This run uses the IHP SG13G2 PDK with a modified .lib file. The gates' delay, capacitance and power values were changed, so the results differ from those of the original IHP SG13G2. The other PDK files (.lef, .gds, wire RC) are unchanged.

$ cat config.mk
export PLATFORM = ihp-sg13g2
export DESIGN_NAME = guitar_effect_mc
export DESIGN_NICKNAME = d
export VERILOG_FILES = /design/src/rtl/guitar_effect_mc.sv
export SDC_FILE = /design/constraint.sdc
export NUM_CORES = 1
export LEC_CHECK = 0
export ABC_AREA = 0
export BUFFER_PORTS_ARGS = -buffer_cell sg13g2_buf_4
export CORE_AREA = 22 22 400 309
export DETAILED_ROUTE_END_ITERATION = 10
export DIE_AREA = 0 0 422 331
export LIB_FILES = /design/modified/sg13g2_stdcell_typ_1p20V_25C.lib
export PLACE_DENSITY = 0.48
export SKIP_LAST_GASP = 1
export SLEW_MARGIN = 40
export SYNTH_ARGS = -nofsm -noshare
export SYNTH_HDL_FRONTEND = slang
export SYNTH_SLANG_ARGS = --single-unit
$ cat constraint.sdc
create_clock -name clk -period 2.91 [get_ports clk]
set_clock_uncertainty 0.1 [all_clocks]
set_input_delay 0.4365 -clock clk [delete_from_list [all_inputs] [get_ports clk]]
set_output_delay 0.4365 -clock clk [all_outputs]
set_load 0.02 [all_outputs]
$ cat src/rtl/guitar_effect_mc.sv
`default_nettype none
// ============================================================================
// Module   : guitar_effect_mc
// Purpose  : Multi-channel distortion effect with per-channel gain and
//            clipping, streamed I/O and an Avalon-MM register slave.
// Revision : 1.0 - initial release
// ============================================================================
module guitar_effect_mc #(
    parameter int DATA_W    = 16,
    parameter int CHANNELS  = 2,
    parameter int GAIN_W    = 8,
    parameter int GAIN_FRAC = 4
) (
    input  logic                                           clk,
    input  logic                                           reset,
    input  logic [4:0]                                     avl_address,
    input  logic                                           avl_read,
    input  logic                                           avl_write,
    input  logic [31:0]                                    avl_writedata,
    output logic [31:0]                                    avl_readdata,
    input  logic                                           in_valid,
    output logic                                           in_ready,
    input  logic [((CHANNELS > 1) ? $clog2(CHANNELS) : 1)-1:0] in_channel,
    input  logic [DATA_W-1:0]                              in_data,
    output logic                                           out_valid,
    input  logic                                           out_ready,
    output logic [((CHANNELS > 1) ? $clog2(CHANNELS) : 1)-1:0] out_channel,
    output logic [DATA_W-1:0]                              out_data
);
    localparam int c_ch_w = (CHANNELS > 1) ? $clog2(CHANNELS) : 1;
    localparam int c_p_w  = DATA_W + GAIN_W;

    localparam logic [4:0] c_addr_ctrl   = 5'h00;
    localparam logic [4:0] c_addr_status = 5'h03;
    localparam logic [4:0] c_addr_scnt   = 5'h04;
    localparam logic [1:0] c_mode_bypass = 2'b00;
    localparam logic [1:0] c_mode_asym   = 2'b10;

    localparam logic [GAIN_W-1:0]        c_gain_one  = GAIN_W'(1) << GAIN_FRAC;
    localparam logic [DATA_W-2:0]        c_boost_rst = '1;
    localparam logic signed [c_p_w-1:0]  c_sat_max   = {{(GAIN_W+1){1'b0}}, {(DATA_W-1){1'b1}}};
    localparam logic signed [c_p_w-1:0]  c_sat_min   = {{(GAIN_W+1){1'b1}}, {(DATA_W-1){1'b0}}};

    logic                     r_enable_q, w_enable_d;
    logic [1:0]               r_mode_q, w_mode_d;
    logic [GAIN_W-1:0]        r_gain_q  [CHANNELS];
    logic [GAIN_W-1:0]        w_gain_d  [CHANNELS];
    logic [DATA_W-2:0]        r_boost_q [CHANNELS];
    logic [DATA_W-2:0]        w_boost_d [CHANNELS];
    logic [15:0]              r_clip_cnt_q, w_clip_cnt_d;
    logic [31:0]              r_sample_cnt_q, w_sample_cnt_d;
    logic [31:0]              r_rdata_q, w_rdata_d, w_rdata;

    logic                     r_s1_valid_q, w_s1_valid_d;
    logic signed [c_p_w-1:0]  r_s1_val_q, w_s1_val_d;
    logic [1:0]               r_s1_mode_q, w_s1_mode_d;
    logic [DATA_W-2:0]        r_s1_thr_q, w_s1_thr_d;
    logic [c_ch_w-1:0]        r_s1_ch_q, w_s1_ch_d;
    logic                     r_out_valid_q, w_out_valid_d;
    logic [DATA_W-1:0]        r_out_data_q, w_out_data_d;
    logic [c_ch_w-1:0]        r_out_ch_q, w_out_ch_d;

    logic                     w_stall, w_accept, w_busy, w_is_chreg, w_status_clr, w_clip;
    logic [1:0]               w_ch_sel;
    logic [GAIN_W-1:0]        w_ch_gain;
    logic [DATA_W-2:0]        w_ch_boost, w_lo_mag;
    logic signed [c_p_w-1:0]  w_din_ext, w_gain_ext, w_prod, w_scaled;
    logic signed [c_p_w-1:0]  w_hi, w_lo_ext, w_lo, w_lim, w_sat;
    logic                     w_unused;

    assign w_stall      = r_out_valid_q && !out_ready;
    assign in_ready     = r_enable_q && !w_stall;
    assign w_accept     = in_valid && in_ready;
    assign w_busy       = r_s1_valid_q || r_out_valid_q;
    assign w_is_chreg   = (avl_address[4:3] == 2'b01);
    assign w_ch_sel     = avl_address[2:1];
    assign w_status_clr = avl_write && (avl_address == c_addr_status) && avl_writedata[0];

    // Stage 1: per-channel gain and snapshot of the settings that govern this sample
    always_comb begin
        w_ch_gain  = r_gain_q[0];
        w_ch_boost = r_boost_q[0];
        for (int c = 0; c < CHANNELS; c++) begin
            if (in_channel == c_ch_w'(c)) begin
                w_ch_gain  = r_gain_q[c];
                w_ch_boost = r_boost_q[c];
            end
        end
        w_din_ext  = {{GAIN_W{in_data[DATA_W-1]}}, in_data};
        w_gain_ext = {{DATA_W{1'b0}}, w_ch_gain};
        w_prod     = w_din_ext * w_gain_ext;
        w_scaled   = w_prod >>> GAIN_FRAC;

        w_s1_valid_d = r_s1_valid_q;
        w_s1_val_d   = r_s1_val_q;
        w_s1_mode_d  = r_s1_mode_q;
        w_s1_thr_d   = r_s1_thr_q;
        w_s1_ch_d    = r_s1_ch_q;
        if (!w_stall) begin
            w_s1_valid_d = w_accept;
            if (w_accept) begin
                w_s1_val_d  = (r_mode_q == c_mode_bypass) ? w_din_ext : w_scaled;
                w_s1_mode_d = r_mode_q;
                w_s1_thr_d  = w_ch_boost;
                w_s1_ch_d   = in_channel;
            end
        end
    end

    // Stage 2: mode-dependent limit, then saturation to the sample range
    always_comb begin
        w_hi     = {{(GAIN_W+1){1'b0}}, r_s1_thr_q};
        w_lo_mag = (r_s1_mode_q == c_mode_asym) ? (r_s1_thr_q >> 1) : r_s1_thr_q;
        w_lo_ext = {{(GAIN_W+1){1'b0}}, w_lo_mag};
        w_lo     = -w_lo_ext;
        w_lim    = r_s1_val_q;
        if (r_s1_mode_q != c_mode_bypass) begin
            if (r_s1_val_q > w_hi) begin
                w_lim = w_hi;
            end else if (r_s1_val_q < w_lo) begin
                w_lim = w_lo;
            end
        end
        w_sat = w_lim;
        if (w_lim > c_sat_max) begin
            w_sat = c_sat_max;
        end else if (w_lim < c_sat_min) begin
            w_sat = c_sat_min;
        end
        w_clip = (w_sat != r_s1_val_q);

        w_out_valid_d = r_out_valid_q;
        w_out_data_d  = r_out_data_q;
        w_out_ch_d    = r_out_ch_q;
        if (!w_stall) begin
            w_out_valid_d = r_s1_valid_q;
            if (r_s1_valid_q) begin
                w_out_data_d = w_sat[DATA_W-1:0];
                w_out_ch_d   = r_s1_ch_q;
            end
        end
    end

    always_comb begin
        w_enable_d     = r_enable_q;
        w_mode_d       = r_mode_q;
        w_gain_d       = r_gain_q;
        w_boost_d      = r_boost_q;
        w_rdata        = '0;
        w_clip_cnt_d   = r_clip_cnt_q;
        w_sample_cnt_d = r_sample_cnt_q;

        if (avl_write && (avl_address == c_addr_ctrl)) begin
            w_enable_d = avl_writedata[0];
            w_mode_d   = avl_writedata[2:1];
        end
        case (avl_address)
            c_addr_ctrl:   w_rdata = {29'd0, r_mode_q, r_enable_q};
            c_addr_status: w_rdata = {w_busy, 15'd0, r_clip_cnt_q};
            c_addr_scnt:   w_rdata = r_sample_cnt_q;
            default:       w_rdata = '0;
        endcase
        for (int c = 0; c < CHANNELS; c++) begin
            if (w_is_chreg && (w_ch_sel == 2'(c))) begin
                if (!avl_address[0]) begin
                    w_rdata = {{(32-GAIN_W){1'b0}}, r_gain_q[c]};
                    if (avl_write) w_gain_d[c] = avl_writedata[GAIN_W-1:0];
                end else begin
                    w_rdata = {{(33-DATA_W){1'b0}}, r_boost_q[c]};
                    if (avl_write) w_boost_d[c] = avl_writedata[DATA_W-2:0];
                end
            end
        end
        w_rdata_d = avl_read ? w_rdata : r_rdata_q;

        if (w_status_clr) begin
            w_clip_cnt_d = '0;
        end else if (!w_stall && r_s1_valid_q && w_clip && (r_clip_cnt_q != 16'hFFFF)) begin
            w_clip_cnt_d = r_clip_cnt_q + 16'd1;
        end
        if (avl_write && (avl_address == c_addr_scnt)) begin
            w_sample_cnt_d = '0;
        end else if (r_out_valid_q && out_ready) begin
            w_sample_cnt_d = r_sample_cnt_q + 32'd1;
        end
    end

    always_ff @(posedge clk) begin
        if (reset) begin
            r_enable_q     <= 1'b1;
            r_mode_q       <= 2'b01;
            for (int c = 0; c < CHANNELS; c++) begin
                r_gain_q[c]  <= c_gain_one;
                r_boost_q[c] <= c_boost_rst;
            end
            r_clip_cnt_q   <= '0;
            r_sample_cnt_q <= '0;
            r_rdata_q      <= '0;
            r_s1_valid_q   <= 1'b0;
            r_s1_val_q     <= '0;
            r_s1_mode_q    <= '0;
            r_s1_thr_q     <= '0;
            r_s1_ch_q      <= '0;
            r_out_valid_q  <= 1'b0;
            r_out_data_q   <= '0;
            r_out_ch_q     <= '0;
        end else begin
            r_enable_q     <= w_enable_d;
            r_mode_q       <= w_mode_d;
            r_gain_q       <= w_gain_d;
            r_boost_q      <= w_boost_d;
            r_clip_cnt_q   <= w_clip_cnt_d;
            r_sample_cnt_q <= w_sample_cnt_d;
            r_rdata_q      <= w_rdata_d;
            r_s1_valid_q   <= w_s1_valid_d;
            r_s1_val_q     <= w_s1_val_d;
            r_s1_mode_q    <= w_s1_mode_d;
            r_s1_thr_q     <= w_s1_thr_d;
            r_s1_ch_q      <= w_s1_ch_d;
            r_out_valid_q  <= w_out_valid_d;
            r_out_data_q   <= w_out_data_d;
            r_out_ch_q     <= w_out_ch_d;
        end
    end

    assign avl_readdata = r_rdata_q;
    assign out_valid    = r_out_valid_q;
    assign out_data     = r_out_data_q;
    assign out_channel  = r_out_ch_q;
    assign w_unused     = ^{avl_writedata, w_sat[c_p_w-1:DATA_W]};

endmodule
`default_nettype wire

$ cat ihp-sg13g2_excerpts/config.mk
# Excerpt of ihp-sg13g2/config.mk
# The design's config.mk overrides what is set with ?=.
export DONT_USE_CELLS += \
sg13g2_lgcp_1 \
sg13g2_sighold \
sg13g2_slgcp_1 \
sg13g2_dfrbp_2
export IO_PLACER_V ?= Metal2
export IO_PLACER_H ?= Metal3
export MIN_ROUTING_LAYER    ?= Metal2
export MAX_ROUTING_LAYER    ?= Metal5
$ cat ihp-sg13g2_excerpts/tech.lef
# Excerpt of ihp-sg13g2/lef/sg13g2_tech.lef
LAYER Metal2
  TYPE ROUTING ;
  DIRECTION VERTICAL ;
  PITCH 0.48 ;
  WIDTH 0.20 ;
END Metal2
LAYER Metal3
  TYPE ROUTING ;
  DIRECTION HORIZONTAL ;
  PITCH 0.42 ;
  WIDTH 0.20 ;
END Metal3
LAYER Metal4
  TYPE ROUTING ;
  DIRECTION VERTICAL ;
  PITCH 0.48 ;
  WIDTH 0.20 ;
END Metal4
LAYER Metal5
  TYPE ROUTING ;
  DIRECTION HORIZONTAL ;
  PITCH 0.42 ;
  WIDTH 0.20 ;
END Metal5
# Excerpt of ihp-sg13g2/lef/sg13g2_stdcell.lef
SITE CoreSite
  CLASS CORE ;
  SIZE 0.48 BY 3.78 ;
END CoreSite
$ cat ihp-sg13g2_excerpts/setRC.tcl
# Excerpt of ihp-sg13g2/setRC.tcl
# kohm/um and pF/um, for estimates until the routed wires are extracted.
set_layer_rc -layer Metal2 -resistance 2.53519E-03 -capacitance 1.69121E-04
set_layer_rc -layer Metal3 -resistance 1.54329E-03 -capacitance 1.82832E-04
set_layer_rc -layer Metal4 -resistance 6.31424E-04 -capacitance 1.66454E-04
set_layer_rc -layer Metal5 -resistance 6.84051E-04 -capacitance 8.57431E-05
set_wire_rc -signal -resistance 2.07259E-03 -capacitance 1.73072E-04
set_wire_rc -clock -resistance 2.48603E-03 -capacitance 1.44812E-04
$ cat ihp-sg13g2_excerpts/modified/cells.lib
/* modified .lib (not the original values) */
/* Excerpt of the modified library that the flow read. Cells: for some kinds of gate, the type with
   the most instances after synthesis (run 1). Some cells of the worst setup path after layout (run
   1) are included. Delay tables are given for some arcs of that path, cut to the rows and columns
   near its slews and loads. Where several tables fit an arc's edges, the slowest sets its delay;
   tables that set no delay on this path are left out. Further tables are examples, with their first
   few index points only. Everything else is left out. */
/* /design/modified/sg13g2_stdcell_typ_1p20V_25C.lib (modified) */
library (sg13g2_stdcell_typ_1p20V_25C) {
  delay_model : table_lookup;
  capacitive_load_unit (1,pf);
  leakage_power_unit : "1pW";
  time_unit : "1ns";
  voltage_unit : "1V";
  input_threshold_pct_fall : 50;
  input_threshold_pct_rise : 50;
  nom_voltage : 1.2;
  output_threshold_pct_fall : 50;
  output_threshold_pct_rise : 50;
  slew_lower_threshold_pct_fall : 20;
  slew_lower_threshold_pct_rise : 20;
  slew_upper_threshold_pct_fall : 80;
  slew_upper_threshold_pct_rise : 80;
  power_lut_template (POWER_7x7ds1) {
    variable_1 : input_transition_time;
    variable_2 : total_output_net_capacitance;
  }
  lu_table_template (TIMING_DELAY_7x7ds1) {
    variable_1 : input_net_transition;
    variable_2 : total_output_net_capacitance;
  }
  power_lut_template (passive_POWER_7x1ds1) {
    variable_1 : input_transition_time;
  }
  cell (sg13g2_a21oi_1) {
    area : 9.072;
    cell_leakage_power : 75.5548;
    pin (Y) {
      direction : "output";
      function : "!((A1*A2)+B1)";
    }
    pin (A1) {
      direction : "input";
      capacitance : 0.00346601;
      rise_capacitance : 0.00343381;
      fall_capacitance : 0.00349821;
    }
    pin (A2) {
      direction : "input";
      capacitance : 0.00350691;
      rise_capacitance : 0.00356019;
      fall_capacitance : 0.00345363;
    }
    pin (B1) {
      direction : "input";
      capacitance : 0.00331003;
      rise_capacitance : 0.00339112;
      fall_capacitance : 0.00322896;
    }
  }
  cell (sg13g2_a221oi_1) {
    area : 14.5152;
    pin (Y) {
      direction : "output";
      function : "!((A1*A2)+(B1*B2)+C1)";
      timing () {
        related_pin : "A2";
        timing_sense : negative_unate;
        timing_type : combinational;
        when : "(A1 * B1 * !B2 * !C1)";
        cell_rise (TIMING_DELAY_7x7ds1) {
          index_1 ("0.0186, 0.0966, 0.174");
          index_2 ("0.001, 0.0234");
          values ( \
            "0.0925244, 0.248258", \
            "0.116133, 0.272846", \
            "0.132171, 0.291113" \
          );
        }
      }
    }
    pin (A1) {
      direction : "input";
      capacitance : 0.00341153;
      rise_capacitance : 0.00338244;
      fall_capacitance : 0.00344063;
    }
    pin (A2) {
      direction : "input";
      capacitance : 0.00345284;
      rise_capacitance : 0.00350837;
      fall_capacitance : 0.00339732;
    }
    pin (B1) {
      direction : "input";
      capacitance : 0.00336321;
      rise_capacitance : 0.00335364;
      fall_capacitance : 0.00337278;
    }
    pin (B2) {
      direction : "input";
      capacitance : 0.00347368;
      rise_capacitance : 0.00354804;
      fall_capacitance : 0.00339933;
    }
    pin (C1) {
      direction : "input";
      capacitance : 0.00328429;
      rise_capacitance : 0.00337338;
      fall_capacitance : 0.00319519;
    }
  }
  cell (sg13g2_and2_1) {
    area : 9.072;
    cell_leakage_power : 71.5572;
    pin (X) {
      direction : "output";
      function : "(A*B)";
      timing () {
        related_pin : "A";
        timing_sense : positive_unate;
        timing_type : combinational;
        cell_rise (TIMING_DELAY_7x7ds1) {
          index_1 ("0.0186, 0.0966, 0.174");
          index_2 ("0.001, 0.0234, 0.039");
          values ( \
            "0.0563529, 0.11482, 0.151967", \
            "0.0837141, 0.143008, 0.180091", \
            "0.101669, 0.161666, 0.198941" \
          );
        }
      }
    }
    pin (A) {
      direction : "input";
      capacitance : 0.00221203;
      rise_capacitance : 0.0022136;
      fall_capacitance : 0.00221044;
    }
    pin (B) {
      direction : "input";
      capacitance : 0.00220642;
      rise_capacitance : 0.00225286;
      fall_capacitance : 0.00215998;
    }
  }
  cell (sg13g2_buf_1) {
    area : 7.2576;
    cell_leakage_power : 98.1821;
    pin (X) {
      direction : "output";
      function : "A";
    }
    pin (A) {
      direction : "input";
      capacitance : 0.0028066;
      rise_capacitance : 0.00284299;
      fall_capacitance : 0.00277022;
    }
  }
  cell (sg13g2_buf_4) {
    area : 14.5152;
    pin (X) {
      direction : "output";
      function : "A";
      timing () {
        related_pin : "A";
        timing_sense : positive_unate;
        timing_type : combinational;
        cell_rise (TIMING_DELAY_7x7ds1) {
          index_1 ("0.0186, 0.0966");
          index_2 ("0.001, 0.0936, 0.156");
          values ( \
            "0.0446435, 0.0922774, 0.120011", \
            "0.0709141, 0.119293, 0.146883" \
          );
        }
      }
    }
    pin (A) {
      direction : "input";
      capacitance : 0.00459067;
      rise_capacitance : 0.00478541;
      fall_capacitance : 0.00439594;
    }
  }
  cell (sg13g2_dfrbpq_1) {
    area : 48.9888;
    cell_leakage_power : 245.048;
    pin (Q) {
      direction : "output";
      function : "IQ";
      timing () {
        related_pin : "CLK";
        timing_sense : non_unate;
        timing_type : rising_edge;
        cell_rise (TIMING_DELAY_7x7ds1) {
          index_1 ("0.0186, 0.0966, 0.174");
          index_2 ("0.001, 0.0234");
          values ( \
            "0.0969134, 0.137365", \
            "0.120207, 0.161015", \
            "0.136122, 0.176855" \
          );
        }
      }
    }
    pin (CLK) {
      direction : "input";
      capacitance : 0.00227114;
      rise_capacitance : 0.00243487;
      fall_capacitance : 0.00208012;
      internal_power () {
        rise_power (passive_POWER_7x1ds1) {
          index_1 ("0.0186, 0.0966, 0.174");
          values ( \
            "0.0079537, 0.00767556, 0.00769457" \
          );
        }
      }
    }
    pin (D) {
      direction : "input";
      capacitance : 0.00116409;
      rise_capacitance : 0.00115581;
      fall_capacitance : 0.00117237;
    }
    pin (RESET_B) {
      direction : "input";
      capacitance : 0.00417106;
      rise_capacitance : 0.0041792;
      fall_capacitance : 0.00416427;
    }
    ff (IQ,IQN) {
      clear : "RESET_B'";
      clocked_on : "CLK";
      next_state : "D";
    }
  }
  cell (sg13g2_inv_1) {
    area : 5.4432;
    cell_leakage_power : 34.6518;
    pin (Y) {
      direction : "output";
      function : "!(A)";
      timing () {
        related_pin : "A";
        timing_sense : negative_unate;
        timing_type : combinational;
        cell_fall (TIMING_DELAY_7x7ds1) {
          index_1 ("0.0186, 0.0966");
          index_2 ("0.001, 0.0234, 0.039");
          values ( \
            "0.012328, 0.0447319, 0.066097", \
            "0.0246042, 0.073067, 0.0963988" \
          );
        }
      }
    }
    pin (A) {
      direction : "input";
      capacitance : 0.00266673;
      rise_capacitance : 0.00271486;
      fall_capacitance : 0.00261861;
    }
  }
  cell (sg13g2_mux2_1) {
    area : 18.144;
    cell_leakage_power : 201.998;
    pin (X) {
      direction : "output";
      function : "(!S*A0)+(S*A1)";
      timing () {
        related_pin : "S";
        timing_sense : negative_unate;
        timing_type : combinational;
        when : "(A0 * !A1)";
        cell_fall (TIMING_DELAY_7x7ds1) {
          index_1 ("0.0186, 0.0966");
          index_2 ("0.039, 0.0648");
          values ( \
            "0.175792, 0.218305", \
            "0.2002, 0.242719" \
          );
        }
      }
    }
    pin (A0) {
      direction : "input";
      capacitance : 0.00350349;
      rise_capacitance : 0.00355699;
      fall_capacitance : 0.00344998;
    }
    pin (A1) {
      direction : "input";
      capacitance : 0.00363461;
      rise_capacitance : 0.00368789;
      fall_capacitance : 0.00358132;
    }
    pin (S) {
      direction : "input";
      capacitance : 0.00636339;
      rise_capacitance : 0.0064217;
      fall_capacitance : 0.00630508;
    }
  }
  cell (sg13g2_nand2_1) {
    area : 7.2576;
    cell_leakage_power : 56.0595;
    pin (Y) {
      direction : "output";
      function : "!(A*B)";
      timing () {
        related_pin : "A";
        timing_sense : negative_unate;
        timing_type : combinational;
        cell_fall (TIMING_DELAY_7x7ds1) {
          index_1 ("0.0186, 0.0966, 0.174");
          index_2 ("0.001, 0.0234");
          values ( \
            "0.0150747, 0.062071", \
            "0.0264656, 0.0827995", \
            "0.0328864, 0.100599" \
          );
        }
      }
      internal_power () {
        related_pin : "B";
        rise_power (POWER_7x7ds1) {
          index_1 ("0.0186, 0.0966");
          index_2 ("0.001, 0.0234");
          values ( \
            "0.00209078, 0.00224892", \
            "0.00192727, 0.00210301" \
          );
        }
      }
    }
    pin (A) {
      direction : "input";
      capacitance : 0.00239532;
      rise_capacitance : 0.00242994;
      fall_capacitance : 0.0023607;
    }
    pin (B) {
      direction : "input";
      capacitance : 0.00247184;
      rise_capacitance : 0.0025697;
      fall_capacitance : 0.00237397;
    }
  }
  cell (sg13g2_nor2_1) {
    area : 7.2576;
    cell_leakage_power : 39.8033;
    pin (Y) {
      direction : "output";
      function : "!(A+B)";
    }
    pin (A) {
      direction : "input";
      capacitance : 0.00316231;
      rise_capacitance : 0.00313267;
      fall_capacitance : 0.00319195;
    }
    pin (B) {
      direction : "input";
      capacitance : 0.00303582;
      rise_capacitance : 0.00311248;
      fall_capacitance : 0.00295915;
    }
  }
  cell (sg13g2_nor4_2) {
    area : 21.7728;
    pin (Y) {
      direction : "output";
      function : "!(A+B+C+D)";
      timing () {
        related_pin : "A";
        timing_sense : negative_unate;
        timing_type : combinational;
        cell_fall (TIMING_DELAY_7x7ds1) {
          index_1 ("0.0966, 0.174");
          index_2 ("0.001, 0.0468");
          values ( \
            "0.0399031, 0.0857844", \
            "0.0533477, 0.110341" \
          );
        }
      }
    }
    pin (A) {
      direction : "input";
      capacitance : 0.00598924;
      rise_capacitance : 0.00592004;
      fall_capacitance : 0.00605842;
    }
    pin (B) {
      direction : "input";
      capacitance : 0.00594585;
      rise_capacitance : 0.0059278;
      fall_capacitance : 0.00596388;
    }
    pin (C) {
      direction : "input";
      capacitance : 0.00589894;
      rise_capacitance : 0.00592816;
      fall_capacitance : 0.00586973;
    }
    pin (D) {
      direction : "input";
      capacitance : 0.00575533;
      rise_capacitance : 0.00594743;
      fall_capacitance : 0.00556323;
    }
  }
  cell (sg13g2_o21ai_1) {
    area : 9.072;
    cell_leakage_power : 72.1848;
    pin (Y) {
      direction : "output";
      function : "!((A1+A2)*B1)";
      timing () {
        related_pin : "A1";
        timing_sense : negative_unate;
        timing_type : combinational;
        cell_fall (TIMING_DELAY_7x7ds1) {
          index_1 ("0.0966, 0.174, 0.3294");
          index_2 ("0.001, 0.0234, 0.039");
          values ( \
            "0.0431952, 0.104167, 0.142624", \
            "0.0530327, 0.121716, 0.161691", \
            "0.0657673, 0.150184, 0.194671" \
          );
        }
      }
      internal_power () {
        related_pin : "B1";
        rise_power (POWER_7x7ds1) {
          index_1 ("0.0186, 0.0966, 0.174");
          index_2 ("0.001, 0.0234");
          values ( \
            "0.00134639, 0.00175468", \
            "0.00122446, 0.00156704", \
            "0.00134234, 0.00145203" \
          );
        }
      }
    }
    pin (A1) {
      direction : "input";
      capacitance : 0.00370871;
      rise_capacitance : 0.0038106;
      fall_capacitance : 0.00360681;
    }
    pin (A2) {
      direction : "input";
      capacitance : 0.00367466;
      rise_capacitance : 0.00388029;
      fall_capacitance : 0.00346903;
    }
    pin (B1) {
      direction : "input";
      capacitance : 0.00353059;
      rise_capacitance : 0.00362958;
      fall_capacitance : 0.0034316;
    }
  }
  cell (sg13g2_or2_1) {
    area : 9.072;
    cell_leakage_power : 54.0006;
    pin (X) {
      direction : "output";
      function : "(A+B)";
    }
    pin (A) {
      direction : "input";
      capacitance : 0.0021725;
      rise_capacitance : 0.00216418;
      fall_capacitance : 0.00218081;
    }
    pin (B) {
      direction : "input";
      capacitance : 0.00202147;
      rise_capacitance : 0.00206708;
      fall_capacitance : 0.00197584;
    }
  }
  cell (sg13g2_or3_1) {
    area : 12.7008;
    pin (X) {
      direction : "output";
      function : "(A+B+C)";
      timing () {
        related_pin : "B";
        timing_sense : positive_unate;
        timing_type : combinational;
        cell_rise (TIMING_DELAY_7x7ds1) {
          index_1 ("0.0186, 0.0966, 0.174, 0.3294");
          index_2 ("0.001, 0.0234, 0.039");
          values ( \
            "0.0489328, 0.101636, 0.13601", \
            "0.0796676, 0.132863, 0.16726", \
            "0.0999555, 0.154162, 0.188526", \
            "0.129447, 0.185498, 0.220038" \
          );
        }
      }
    }
    pin (A) {
      direction : "input";
      capacitance : 0.00228292;
      rise_capacitance : 0.00229223;
      fall_capacitance : 0.00227362;
    }
    pin (B) {
      direction : "input";
      capacitance : 0.00222431;
      rise_capacitance : 0.00225665;
      fall_capacitance : 0.00219197;
    }
    pin (C) {
      direction : "input";
      capacitance : 0.00211471;
      rise_capacitance : 0.00219946;
      fall_capacitance : 0.00202997;
    }
  }
  cell (sg13g2_tiehi) {
    area : 7.2576;
    cell_leakage_power : 30.1944;
    pin (L_HI) {
      direction : "output";
      function : "1";
    }
  }
  cell (sg13g2_xnor2_1) {
    area : 14.5152;
    cell_leakage_power : 173.343;
    pin (Y) {
      direction : "output";
      function : "!(A^B)";
      timing () {
        related_pin : "A";
        timing_sense : non_unate;
        timing_type : combinational;
        cell_rise (TIMING_DELAY_7x7ds1) {
          index_1 ("0.0186, 0.0966, 0.174, 0.3294");
          index_2 ("0.001, 0.0234");
          values ( \
            "0.0505884, 0.173366", \
            "0.0762022, 0.203282", \
            "0.0921139, 0.229121", \
            "0.113348, 0.274826" \
          );
        }
      }
    }
    pin (A) {
      direction : "input";
      capacitance : 0.00708346;
      rise_capacitance : 0.00712527;
      fall_capacitance : 0.00704164;
    }
    pin (B) {
      direction : "input";
      capacitance : 0.00641127;
      rise_capacitance : 0.00643811;
      fall_capacitance : 0.00638443;
    }
  }
}
# results with the modified .lib
## Use of the excerpt's cells after synthesis (run 1)

Cells by type:

| cell | number | total area (µm²) |
|---|---|---|
| nand2_1 | 317 | 2,300.7 |
| buf_1 | 277 | 2,010.4 |
| nor2_1 | 259 | 1,879.7 |
| o21ai_1 | 257 | 2,331.5 |
| a21oi_1 | 196 | 1,778.1 |
| dfrbpq_1 | 186 | 9,111.9 |
| xnor2_1 | 137 | 1,988.6 |
| and2_1 | 116 | 1,052.4 |
| a221oi_1 | 85 | 1,233.8 |
| inv_1 | 79 | 430.0 |
| mux2_1 | 65 | 1,179.4 |
| or2_1 | 36 | 326.6 |
| or3_1 | 23 | 292.1 |
| buf_4 | 14 | 203.2 |
| nor4_2 | 1 | 21.8 |
| tiehi | 1 | 7.3 |
| types not in the excerpt (21) | 722 | 7,807.4 |
| total | 2,771 | 33,954.8 |

## Worst setup path after layout (run 1), arc by arc

Loads are pin plus wire capacitance. Wire resistance can move a delay away from a plain table lookup.

| start of the path | value |
|---|---|
| path kind | input to register |
| input arrival | 0.4365 ns |

Arcs:

| cell | pins | edges | input wire delay (ns) | input transition (ns) | load (pF) | cell delay (ns) |
|---|---|---|---|---|---|---|
| buf_4 | A to X | rise to rise | 0.0001 | 0.0002 | 0.0388 | 0.0570 |
| buf_2 | A to X | rise to rise | 0.0016 | 0.0336 | 0.0348 | 0.0723 |
| mux2_1 | S to X | rise to fall | 0.0003 | 0.0503 | 0.0401 | 0.1871 |
| buf_2 | A to X | fall to fall | 0.0009 | 0.1005 | 0.0349 | 0.0907 |
| buf_1 | A to X | fall to fall | 0.0013 | 0.0423 | 0.0476 | 0.1077 |
| buf_1 | A to X | fall to fall | 0.0004 | 0.0956 | 0.0195 | 0.0830 |
| a221oi_1 | A2 to Y | fall to rise | 0.0001 | 0.0438 | 0.0079 | 0.1484 |
| or3_1 | B to X | rise to rise | 0.0000 | 0.1274 | 0.0067 | 0.1014 |
| nand2_1 | A to Y | rise to fall | 0.0000 | 0.0315 | 0.0166 | 0.0505 |
| xor2_1 | A to X | fall to rise | 0.0003 | 0.0529 | 0.0142 | 0.1394 |
| xnor2_1 | A to Y | rise to rise | 0.0002 | 0.1310 | 0.0176 | 0.1804 |
| xnor2_1 | B to Y | rise to rise | 0.0002 | 0.1621 | 0.0199 | 0.2054 |
| xnor2_1 | A to Y | rise to rise | 0.0004 | 0.1880 | 0.0176 | 0.1970 |
| buf_1 | A to X | rise to rise | 0.0006 | 0.1682 | 0.0211 | 0.1020 |
| inv_1 | A to Y | rise to fall | 0.0002 | 0.0596 | 0.0094 | 0.0340 |
| a221oi_1 | B1 to Y | fall to rise | 0.0000 | 0.0257 | 0.0119 | 0.1529 |
| o21ai_1 | A1 to Y | rise to fall | 0.0002 | 0.1627 | 0.0150 | 0.0939 |
| a221oi_1 | A2 to Y | fall to rise | 0.0002 | 0.0688 | 0.0085 | 0.1601 |
| nor4_2 | A to Y | rise to fall | 0.0001 | 0.1323 | 0.0084 | 0.0543 |
| a21oi_2 | A2 to Y | fall to rise | 0.0001 | 0.0352 | 0.0034 | 0.0500 |

| at the end point | value |
|---|---|
| data arrival time | 2.7112 ns |
| data required time | 2.9190 ns |
| slack | 0.2078 ns |

# results with the modified .lib
==> metrics, run 1 <==
status=complete, but fails checks; failing checks=fanout limit; first-pass GRT wire length=132000 um; WS Path Type=in -> reg; GR peak layer=Metal2; worst setup margin=roughly 210 ps; sw power=1.82 mW; period utilization=0.929; largest net degree at the start of global routing=17; Final Hold Viols=0; CTS tree=done; initial antenna violation count=0; Worst-Margin Slew=436 ps; Startpoint Class=primary input; Die Width=about 420 um; post-synth top area share=0.268; via count=slightly below 20000; dpl hpwl=70600 um; post-synthesis cell type count=37; Max Cap Viol=0; initial DRC count=about 910; global route overflow=0; Setup crit end kind=flop; DR WL/cell=27.7 um; latest clock arrival within the worst-skew pair=190 ps; sequential share of power=0.376; Via density=between 6 and 7; Setup WS pre-CTS=20.6 ps; vias in the first global route=approximately 20000; Ys Warns=1; Power Density=179 nW/um^2; grt Metal4 use=0.000426; Top FF cell, synth=dfrbpq_1; Fillers=7195; drt drc=0; setup TNS=0 ps; Post-Syn Area=around 34000 um^2; Required @ worst endpoint=~2900 ps; max-fanout violation count=1; fmax=370 MHz; leading area contributor after synthesis=dfrbpq_1; # IOs=about 110; RSZ-0062 raised after global routing=no; Initial Util=0.317; crit-path max FO=8; Lkg Pwr=2390 nW; final instance area=38500 um^2; Area Growth Syn to Fin=13.4%; Synth top cells by count=nand2_1, buf_1, nor2_1; Die ar.=140000 um^2; Gate power share=0.160; ant diodes=0; Cells after Synth=2771; register bit total from synthesis=186; CTS buffer count=49; die height=331 um; clock sinks=186; share of post-route cells with drive strength above 1=0.0583; clk buf depth=3; Max Transition Viols Final=0; core area=107000 um^2; Metal2 Usage GRT=0.176; Hold/Removal Path Class=reg -> reg; # port buffers=93; ANT nets after route=0; fin nets=around 3100; Clk network pwr share=0.464; clock root buffer=buf_16; Resize count post-CTS=0; clk slew on worst S/H paths=~10 ps; Switching Fraction=0.264; routing usage on Metal3=0.140; WL Metal3=roughly 41000 um; most common cell in the netlist=nand2_1; GPL Wtd Cong=0.476; internal cell power=5.08 mW; # H-tree levels=5; Syn Area/Cell=approximately 12 um^2; Final Setup Violations=0; TritonRoute pass-1 iters=5; Arrival @ worst endpoint=2710 ps; Worst VDD drop=12.0 mV; Final Critical Period=2700 ps; Slew headroom=0.826; Seq/Total Area, Yosys=0.268; tap cells=0; Metal2 WL=42300 um; Routed WL=85600 um; GRT Total Usage=0.0785; synth top area cells=dfrbpq_1, o21ai_1, nand2_1, buf_1, xnor2_1; Metal4 Routed Length=about 1800 um; Rows=75; area post-placement=36200 um^2
==> state kept, by name, indices dropped and copies added, names as in the netlist <==
name	flops
r_boost_q	30
r_s1_mode_q	2
out_valid	1
r_sample_cnt_q	32
r_clip_cnt_q	16
r_s1_val_q	20
r_s1_ch_q	1
r_enable_q	1
out_channel	1
r_s1_valid_q	1
out_data	16
r_s1_thr_q	15
r_mode_q	2
avl_readdata	32
r_gain_q	16
==> path summary, 6_finish.rpt <==
check	slack (ps)	cells past startpoint	startpoint	endpoint
setup / recovery	210	20	in_channel	r_s1_val_q[14]
hold / removal	70	2	r_enable_q	r_enable_q
setup reg to reg	220	22	r_s1_mode_q[1]	r_clip_cnt_q[7]
hold reg to reg	70	2	r_enable_q	r_enable_q
==> per-stage QoR <==
stage / power (mW) / instances / utilization / hold WS, ps
floorplan: 3.36 / 2956 / - / 63.4
global placement: 3.69 / 3029 / 0.338 / 70.5
detailed placement: 3.70 / 3029 / 0.338 / 75.7
CTS: 6.94 / 3084 / 0.359 / 67.1
global route: 7.20 / 3086 / 0.359 / 75.2
finish: 6.90 / 3086 / 0.359 / 73.2
==> timing repair <==
action,in CTS,in global routing
endpoints found under the hold margin,0,0
setup buffers,0,2
setup endpoints to repair,0,1
hold buffers,0,0
==> critical path, cell delays in order <==
cell,delay (ps)
buf_4,60
buf_2,70
mux2_1,190
buf_2,90
buf_1,110
buf_1,80
a221oi_1,150
or3_1,100
nand2_1,50
xor2_1,140
xnor2_1,180
xnor2_1,210
xnor2_1,200
buf_1,100
inv_1,30
a221oi_1,150
o21ai_1,90
a221oi_1,160
nor4_2,50
a21oi_2,50
==> cells in the final DEF, fill, tap and decap left out, types with 116 or more instances in the layout <==
cell / instances
nand3_1: 126
buf_1: 301
a21oi_1: 196
nand2_1: 317
o21ai_1: 257
tiehi: 186
nor2_1: 259
and2_1: 116
dfrbpq_1: 186
xnor2_1: 137
==> cells by family after synthesis <==
logic type,count (synthesis),share of synthesized area
and+or+nand+nor,1211,0.307
DFF,186,0.268
muxes,66,0.0353
buffers and inverters,425,0.0979
other,1,0.000214
AOI/OAI and AO/OA,689,0.209
xor gates and xnor gates,193,0.0825
==> cell type report <==
class / instances / area [um^2] / share of cell area
tie cells: 186 / 1350 / 0.0351
clock inverters: 6 / 32.7 / 0.000848
clock buffers: 49 / 2220 / 0.0577
multi-input cells: 2159 / 21500 / 0.559
flip-flops and latches: 186 / 9110 / 0.237
inverters: 79 / 430 / 0.0112
repair buffers: 421 / 3830 / 0.0995
==> power groups by stage <==
stage	clock, mW	combinational [mW]	sequential, mW
after floorplan	0	0.790	2.57
after global placement	0	1.08	2.61
after detailed placement	0	1.09	2.61
after CTS	3.24	1.10	2.60
after global routing	3.36	1.23	2.61
final	3.20	1.11	2.60
==> routing by layer <==
metal	share of wire	up-vias
Metal3	0.48	348
Metal1	-	10000
Metal5	0.00036	-
Metal2	0.49	8843
Metal4	0.021	4
Note: power is estimated with default switching activity, not from simulation.
==> run 2, diff against run 1 <==
--- a/config.mk
+++ b/config.mk
@@ -6,12 +6,13 @@
 export NUM_CORES = 1
 export LEC_CHECK = 0
 export ABC_AREA = 0
+export ABC_CLOCK_PERIOD_IN_PS = 2300
 export BUFFER_PORTS_ARGS = -buffer_cell sg13g2_buf_4
 export CORE_AREA = 22 22 400 309
 export DETAILED_ROUTE_END_ITERATION = 10
 export DIE_AREA = 0 0 422 331
 export LIB_FILES = /design/modified/sg13g2_stdcell_typ_1p20V_25C.lib
-export PLACE_DENSITY = 0.48
+export PLACE_DENSITY = 0.49
 export SKIP_LAST_GASP = 1
 export SLEW_MARGIN = 40
 export SYNTH_ARGS = -nofsm -noshare
==> constraint.sdc (replaced) <==
create_clock -name clk -period 2.3 [get_ports clk]
set_clock_uncertainty 0.1 [all_clocks]
set_input_delay 0.345 -clock clk [delete_from_list [all_inputs] [get_ports clk]]
set_output_delay 0.345 -clock clk [all_outputs]
set_load 0.02 [all_outputs]
# results with the modified .lib
==> metrics, run 2 (synthesis results as in run 1) <==
largest net degree at the start of global routing=17; die height=331 um; share of post-route cells with drive strength above 1=0.109; # IOs=111; Max Transition Viols Final=0; Worst-Margin Slew=~410 ps; Max Cap Viol=0; Hold/Removal Path Class=reg -> reg; Setup crit end kind=flop; fin cells=3622; worst setup margin=-110 ps; period utilization=1.05; max-fanout violation count=1; clock sinks=186; grt Metal4 use=0.00180; DR WL/cell=25.5 um; Area Growth Syn to Fin=28.0%; clock root buffer=buf_16; # port buffers=93; Slew headroom=0.837; GR peak layer=Metal2; dpl cells=3482; sw power=2.39 mW; latest clock arrival within the worst-skew pair=about 190 ps; Final Critical Period=2410 ps; Routed WL=92400 um; Initial Util=0.317; fin nets=3678; GPL Wtd Cong=0.505; cell repeated most along the worst path=buf_1; tap cells=0; cts hold-fix bufs=0; Lkg Pwr=approximately 2300 nW; clk buf depth=3; routing usage on Metal3=0.149; dpl hpwl=between 70000 and 80000 um; Die Width=~420 um; Power Density=206 nW/um^2; first-pass GRT wire length=142000 um; most frequent cells in the layout=buf_1, nand2_1, o21ai_1, nor2_1; GRT Total Usage=0.0847; ANT nets after route=0; sequential share of power=0.365; WS Path Type=in -> reg; CTS tree=done; Metal2 Usage GRT=0.191; Critical Path Slowest Stage Cell=a221oi_1; fmax=415 MHz; via count=21200; Required @ worst endpoint=2310 ps; internal cell power=6.56 mW; Clk network pwr share=0.452; worst hold slack=roughly 77 ps; # H-tree levels=5; CTS buffer count=49; setup TNS=-466 ps; Via density=between 5 and 6; Die ar.=140000 um^2; Worst VDD drop=around 6.3 mV; initial antenna violation count=0; ant diodes=0; Switching Fraction=0.267; fin util=0.406; status=complete, but fails checks; Arrival @ worst endpoint=2430 ps; largest incremental delay on the critical path=180 ps; failing checks=fanout limit, setup timing; Startpoint Class=primary input; most common cell after layout, fill and taps aside=buf_1; core area=107000 um^2; RSZ-0062 raised after global routing=yes; TritonRoute pass-1 iters=7; drt drc=0; Final Hold Viols=0; global route overflow=0; Rows=75; Final Setup Violations=6; crit-path max FO=7; initial DRC count=between 1000 and 1500; clk slew on worst S/H paths=roughly 10 ps; vias in the first global route=21400; Gate power share=0.183
run 2: changes by cell type in the layout (fill, tap and decap cells not counted), moves of 6 or more:
| cell | delta |
|---|---|
| a21oi_1 | -21 |
| nand2_2 | +6 |
| nor3_2 | +8 |
| buf_8 | +27 |
| buf_2 | +106 |
| nand2_1 | -6 |
| buf_4 | +14 |
| a21oi_2 | +21 |
| nor3_1 | -8 |
| buf_1 | +388 |
run 2: repair_timing:
action,4_1_cts,5_1_grt
resized for setup,24,78
pin swaps,52,122
setup buffers,41,51
setup endpoints to repair,12,38
run 2: routing by layer:
metal | up-vias | routed length (um)
Metal4 | 14 | 3040
Metal3 | 551 | 44300
Metal5 | - | 299
Metal1 | 11100 | -
Metal2 | 9558 | 44800
run 2: layout make-up:
| type | count | area [um^2] |
|---|---|---|
| clock buffers | 49 | 2220 |
| fillers | 6997 | 63600 |
| flip-flops and latches | 186 | 9110 |
| repair buffers | 957 | 8490 |
| clock inverters | 6 | 32.7 |
| tie cells | 186 | 1350 |
| inverters | 79 | 430 |
| multi-input cells | 2159 | 21800 |
run 2: critical path, delay by kind of cell:
kind,cells,cell delay [ps]
XOR/XNOR,1,110
AND/OR/NAND/NOR,9,710
buffers and inverters,9,560
AO/OA/AOI/OAI,8,700
run 2: power by group through the flow:
stage / combinational [mW] / sequential [mW] / clock (mW)
2_1_floorplan: 1.00 / 3.26 / 0
3_3_place_gp: 1.53 / 3.28 / 0
3_5_place_dp: 1.56 / 3.28 / 0
4_1_cts: 1.58 / 3.27 / 4.09
5_1_grt: 1.80 / 3.28 / 4.23
6_report: 1.63 / 3.27 / 4.04
run 2: path summary, 6_finish.rpt:
kind                     from              to  slack, ps  cells past startpoint
hold reg to reg     r_s1_ch_q     out_channel         80                      2
setup reg to reg  r_gain_q[8]  r_s1_val_q[16]         10                     23
hold / removal      r_s1_ch_q     out_channel         80                      2
setup / recovery   in_channel  r_s1_val_q[16]       -110                     27
run 2: through the flow:
| stage | setup slack, ps | instance area [um^2] | power [mW] |
|---|---|---|---|
| floorplan | -173 | 35400 | 4.26 |
| global placement | -366 | 40000 | 4.81 |
| detailed placement | -392 | 40000 | 4.84 |
| CTS | -59.4 | 42700 | 8.94 |
| global route | -227 | 43500 | 9.31 |
| finish | -110 | 43500 | 8.95 |
==> run 3, diff against run 2 <==
--- a/config.mk
+++ b/config.mk
@@ -5,14 +5,14 @@
 export SDC_FILE = /design/constraint.sdc
 export NUM_CORES = 1
 export LEC_CHECK = 0
-export ABC_AREA = 0
+export ABC_AREA = 1
 export ABC_CLOCK_PERIOD_IN_PS = 2300
 export BUFFER_PORTS_ARGS = -buffer_cell sg13g2_buf_4
-export CORE_AREA = 22 22 400 309
+export CORE_AREA = 22 22 386 298
 export DETAILED_ROUTE_END_ITERATION = 10
-export DIE_AREA = 0 0 422 331
+export DIE_AREA = 0 0 408 320
 export LIB_FILES = /design/modified/sg13g2_stdcell_typ_1p20V_25C.lib
-export PLACE_DENSITY = 0.49
+export PLACE_DENSITY = 0.5
 export SKIP_LAST_GASP = 1
 export SLEW_MARGIN = 40
 export SYNTH_ARGS = -nofsm -noshare
# results with the modified .lib
==> metrics, run 3 <==
status=complete, but fails checks; failing checks=fanout limit; Syn Area/Cell=around 11 um^2; Final Hold Viols=0; Die Width=between 400 and 500 um; Die ar.=131000 um^2; final instance area=36000 um^2; Worst-Margin Slew=273 ps; critical path's top delay family=simple AND/OR/NAND/NOR gates; GPL Wtd Cong=0.469; Initial Util=0.318; clk buf depth=3; Critical Path Slowest Stage Cell=dfrbpq_1; clock root buffer=buf_16; GR peak layer=Metal2; max-fanout violation count=1; grt Metal4 use=0.000484; ANT nets after route=0; # IOs=111; Startpoint Class=flop; Hold/Removal Path Class=reg -> reg; latest clock arrival within the worst-skew pair=190 ps; cell repeated most along the worst path=nand2_1; share of post-route cells with drive strength above 1=0.0883; Arrival @ worst endpoint=2070 ps; area post-placement=33800 um^2; post-synthesis cell type count=33; CTS tree=done; most common cell in the netlist=nand2_1; register bit total from synthesis=186; ant diodes=0; Top FF cell, synth=dfrbpq_1; Routed WL=70000 um; WS Path Type=reg -> reg; DR WL/cell=21.7 um; initial DRC count=679; die height=approximately 320 um; Setup WS pre-CTS=172 ps; synth top area cells=dfrbpq_1, nand2_1, nand3_1, o21ai_1, inv_1; Cells after Synth=2907; period utilization=0.893; fmax=487 MHz; Resize count post-CTS=0; setup TNS=0 ps; worst flop-to-flop path endpoint=r_clip_cnt_q[5]; Metal2 Usage GRT=0.152; Rows=72; post-CTS setup buffers=0; Lkg Pwr=2200 nW; Area Growth Syn to Fin=14.2%; tap cells=0; most frequent cells in the layout=nand2_1, inv_1, nand3_1, o21ai_1; global route overflow=0; cts hold-fix bufs=0; # port buffers=93; Post-Syn Area=31500 um^2; Seq/Total Area, Yosys=0.289; CTS buffer count=49; # H-tree levels=5; leading area contributor after synthesis=dfrbpq_1; initial antenna violation count=0; Max Cap Viol=0; RSZ-0062 raised after global routing=no; Synth top cells by count=nand2_1, inv_1, nand3_1; Slew headroom=0.891; TritonRoute pass-1 iters=5; Setup crit start=r_s1_mode_q[1]; Final Critical Period=2050 ps; vias in the first global route=17600; fin nets=3282; clock sinks=186; via count=17400; drt drc=0; crit-path max FO=8; most common cell after layout, fill and taps aside=nand2_1; Max Transition Viols Final=0; first-pass GRT wire length=about 110000 um; dpl hpwl=58900 um; routing usage on Metal3=0.129; clk slew on worst S/H paths=10 ps; Ys Warns=1; Worst VDD drop=between 10 and 15 mV; Via density=5.41; worst setup margin=between 200 and 250 ps; Power Density=between 200 and 250 nW/um^2; largest incremental delay on the critical path=130 ps; Levels on crit path=37; Final Setup Violations=0; Worst R2R Start=r_s1_mode_q[1]; GRT Total Usage=0.0700; R2R depth=37; flop2flop setup slack=250 ps; Pwr Total=between 8 and 9 mW; post-synth top area share=0.289; Setup crit end kind=flop; core area=a little under 100000 um^2; largest net degree at the start of global routing=17; Critical Path End=r_clip_cnt_q[5]; Required @ worst endpoint=2320 ps; CP Buf/Inv Count=6
==> run 3: changes by cell type after synthesis, moves of 140 or more <==
| cell | previous run | this run |
|---|---|---|
| a21oi_1 | 196 | 56 |
| buf_1 | 277 | 115 |
| inv_1 | 79 | 422 |
| nand2_1 | 317 | 1001 |
| nand3_1 | 126 | 272 |
| nor2_1 | 259 | 47 |
==> run 3: metal layers <==
layer	wire, um	vias up
Metal5	98	-
Metal4	1680	9
Metal3	34300	302
Metal2	33900	7563
Metal1	-	9568
==> run 3: metrics by stage <==
stage	util	std cells	hold WS, ps
after floorplan	-	3092	59.5
after global placement	0.341	3171	68.0
after detailed placement	0.341	3171	69.7
after CTS	0.364	3226	73.1
after global routing	0.364	3226	80.9
final	0.364	3226	72.6
==> run 3: layout make-up <==
cell class,count,area [um^2]
tie,186,1350
fill,6693,63000
sequential,186,9110
clock inverter,6,32.7
clock buffer,49,2220
multi-input combinational,2120,18400
timing repair buffer,240,2470
inverter,439,2430
==> run 3: worst register-to-register path: cells and delay by family, from the launching register on <==
| family | cells | stage delay (ps) |
|---|---|---|
| buffers and inverters | 6 | 370 |
| AOI/OAI and AO/OA | 2 | 120 |
| and+or+nand+nor | 29 | 1250 |
| DFF | 1 | 130 |
==> run 3: cells by family after synthesis <==
kind of cell | count (synthesis) | synth area share
compound gates | 364 | 0.109
xor+xnor | 89 | 0.0410
buf+inv | 600 | 0.127
flops | 186 | 0.289
mux | 3 | 0.00173
other cells | 1 | 0.000230
simple gates | 1664 | 0.432
==> run 3: how the worst min path moves through the flow <==
stage | start | endpoint | slack [ps] | cells past startpoint
global placement | r_boost_q[25] | r_boost_q[25] | 70 | 2
CTS | r_boost_q[20] | r_boost_q[20] | 70 | 2
floorplan | r_gain_q[4] | r_gain_q[4] | 60 | 2
detailed placement | r_boost_q[20] | r_boost_q[20] | 70 | 2
global route | r_boost_q[24] | r_boost_q[24] | 80 | 2
finish | r_boost_q[23] | r_boost_q[23] | 70 | 2
==> run 3: power by group <==
group          internal (mW)  switching (mW)  total (mW)
Combinational          0.542           0.890        1.43
Clock                   2.73            1.30        4.03
Sequential              3.21          0.0760        3.29
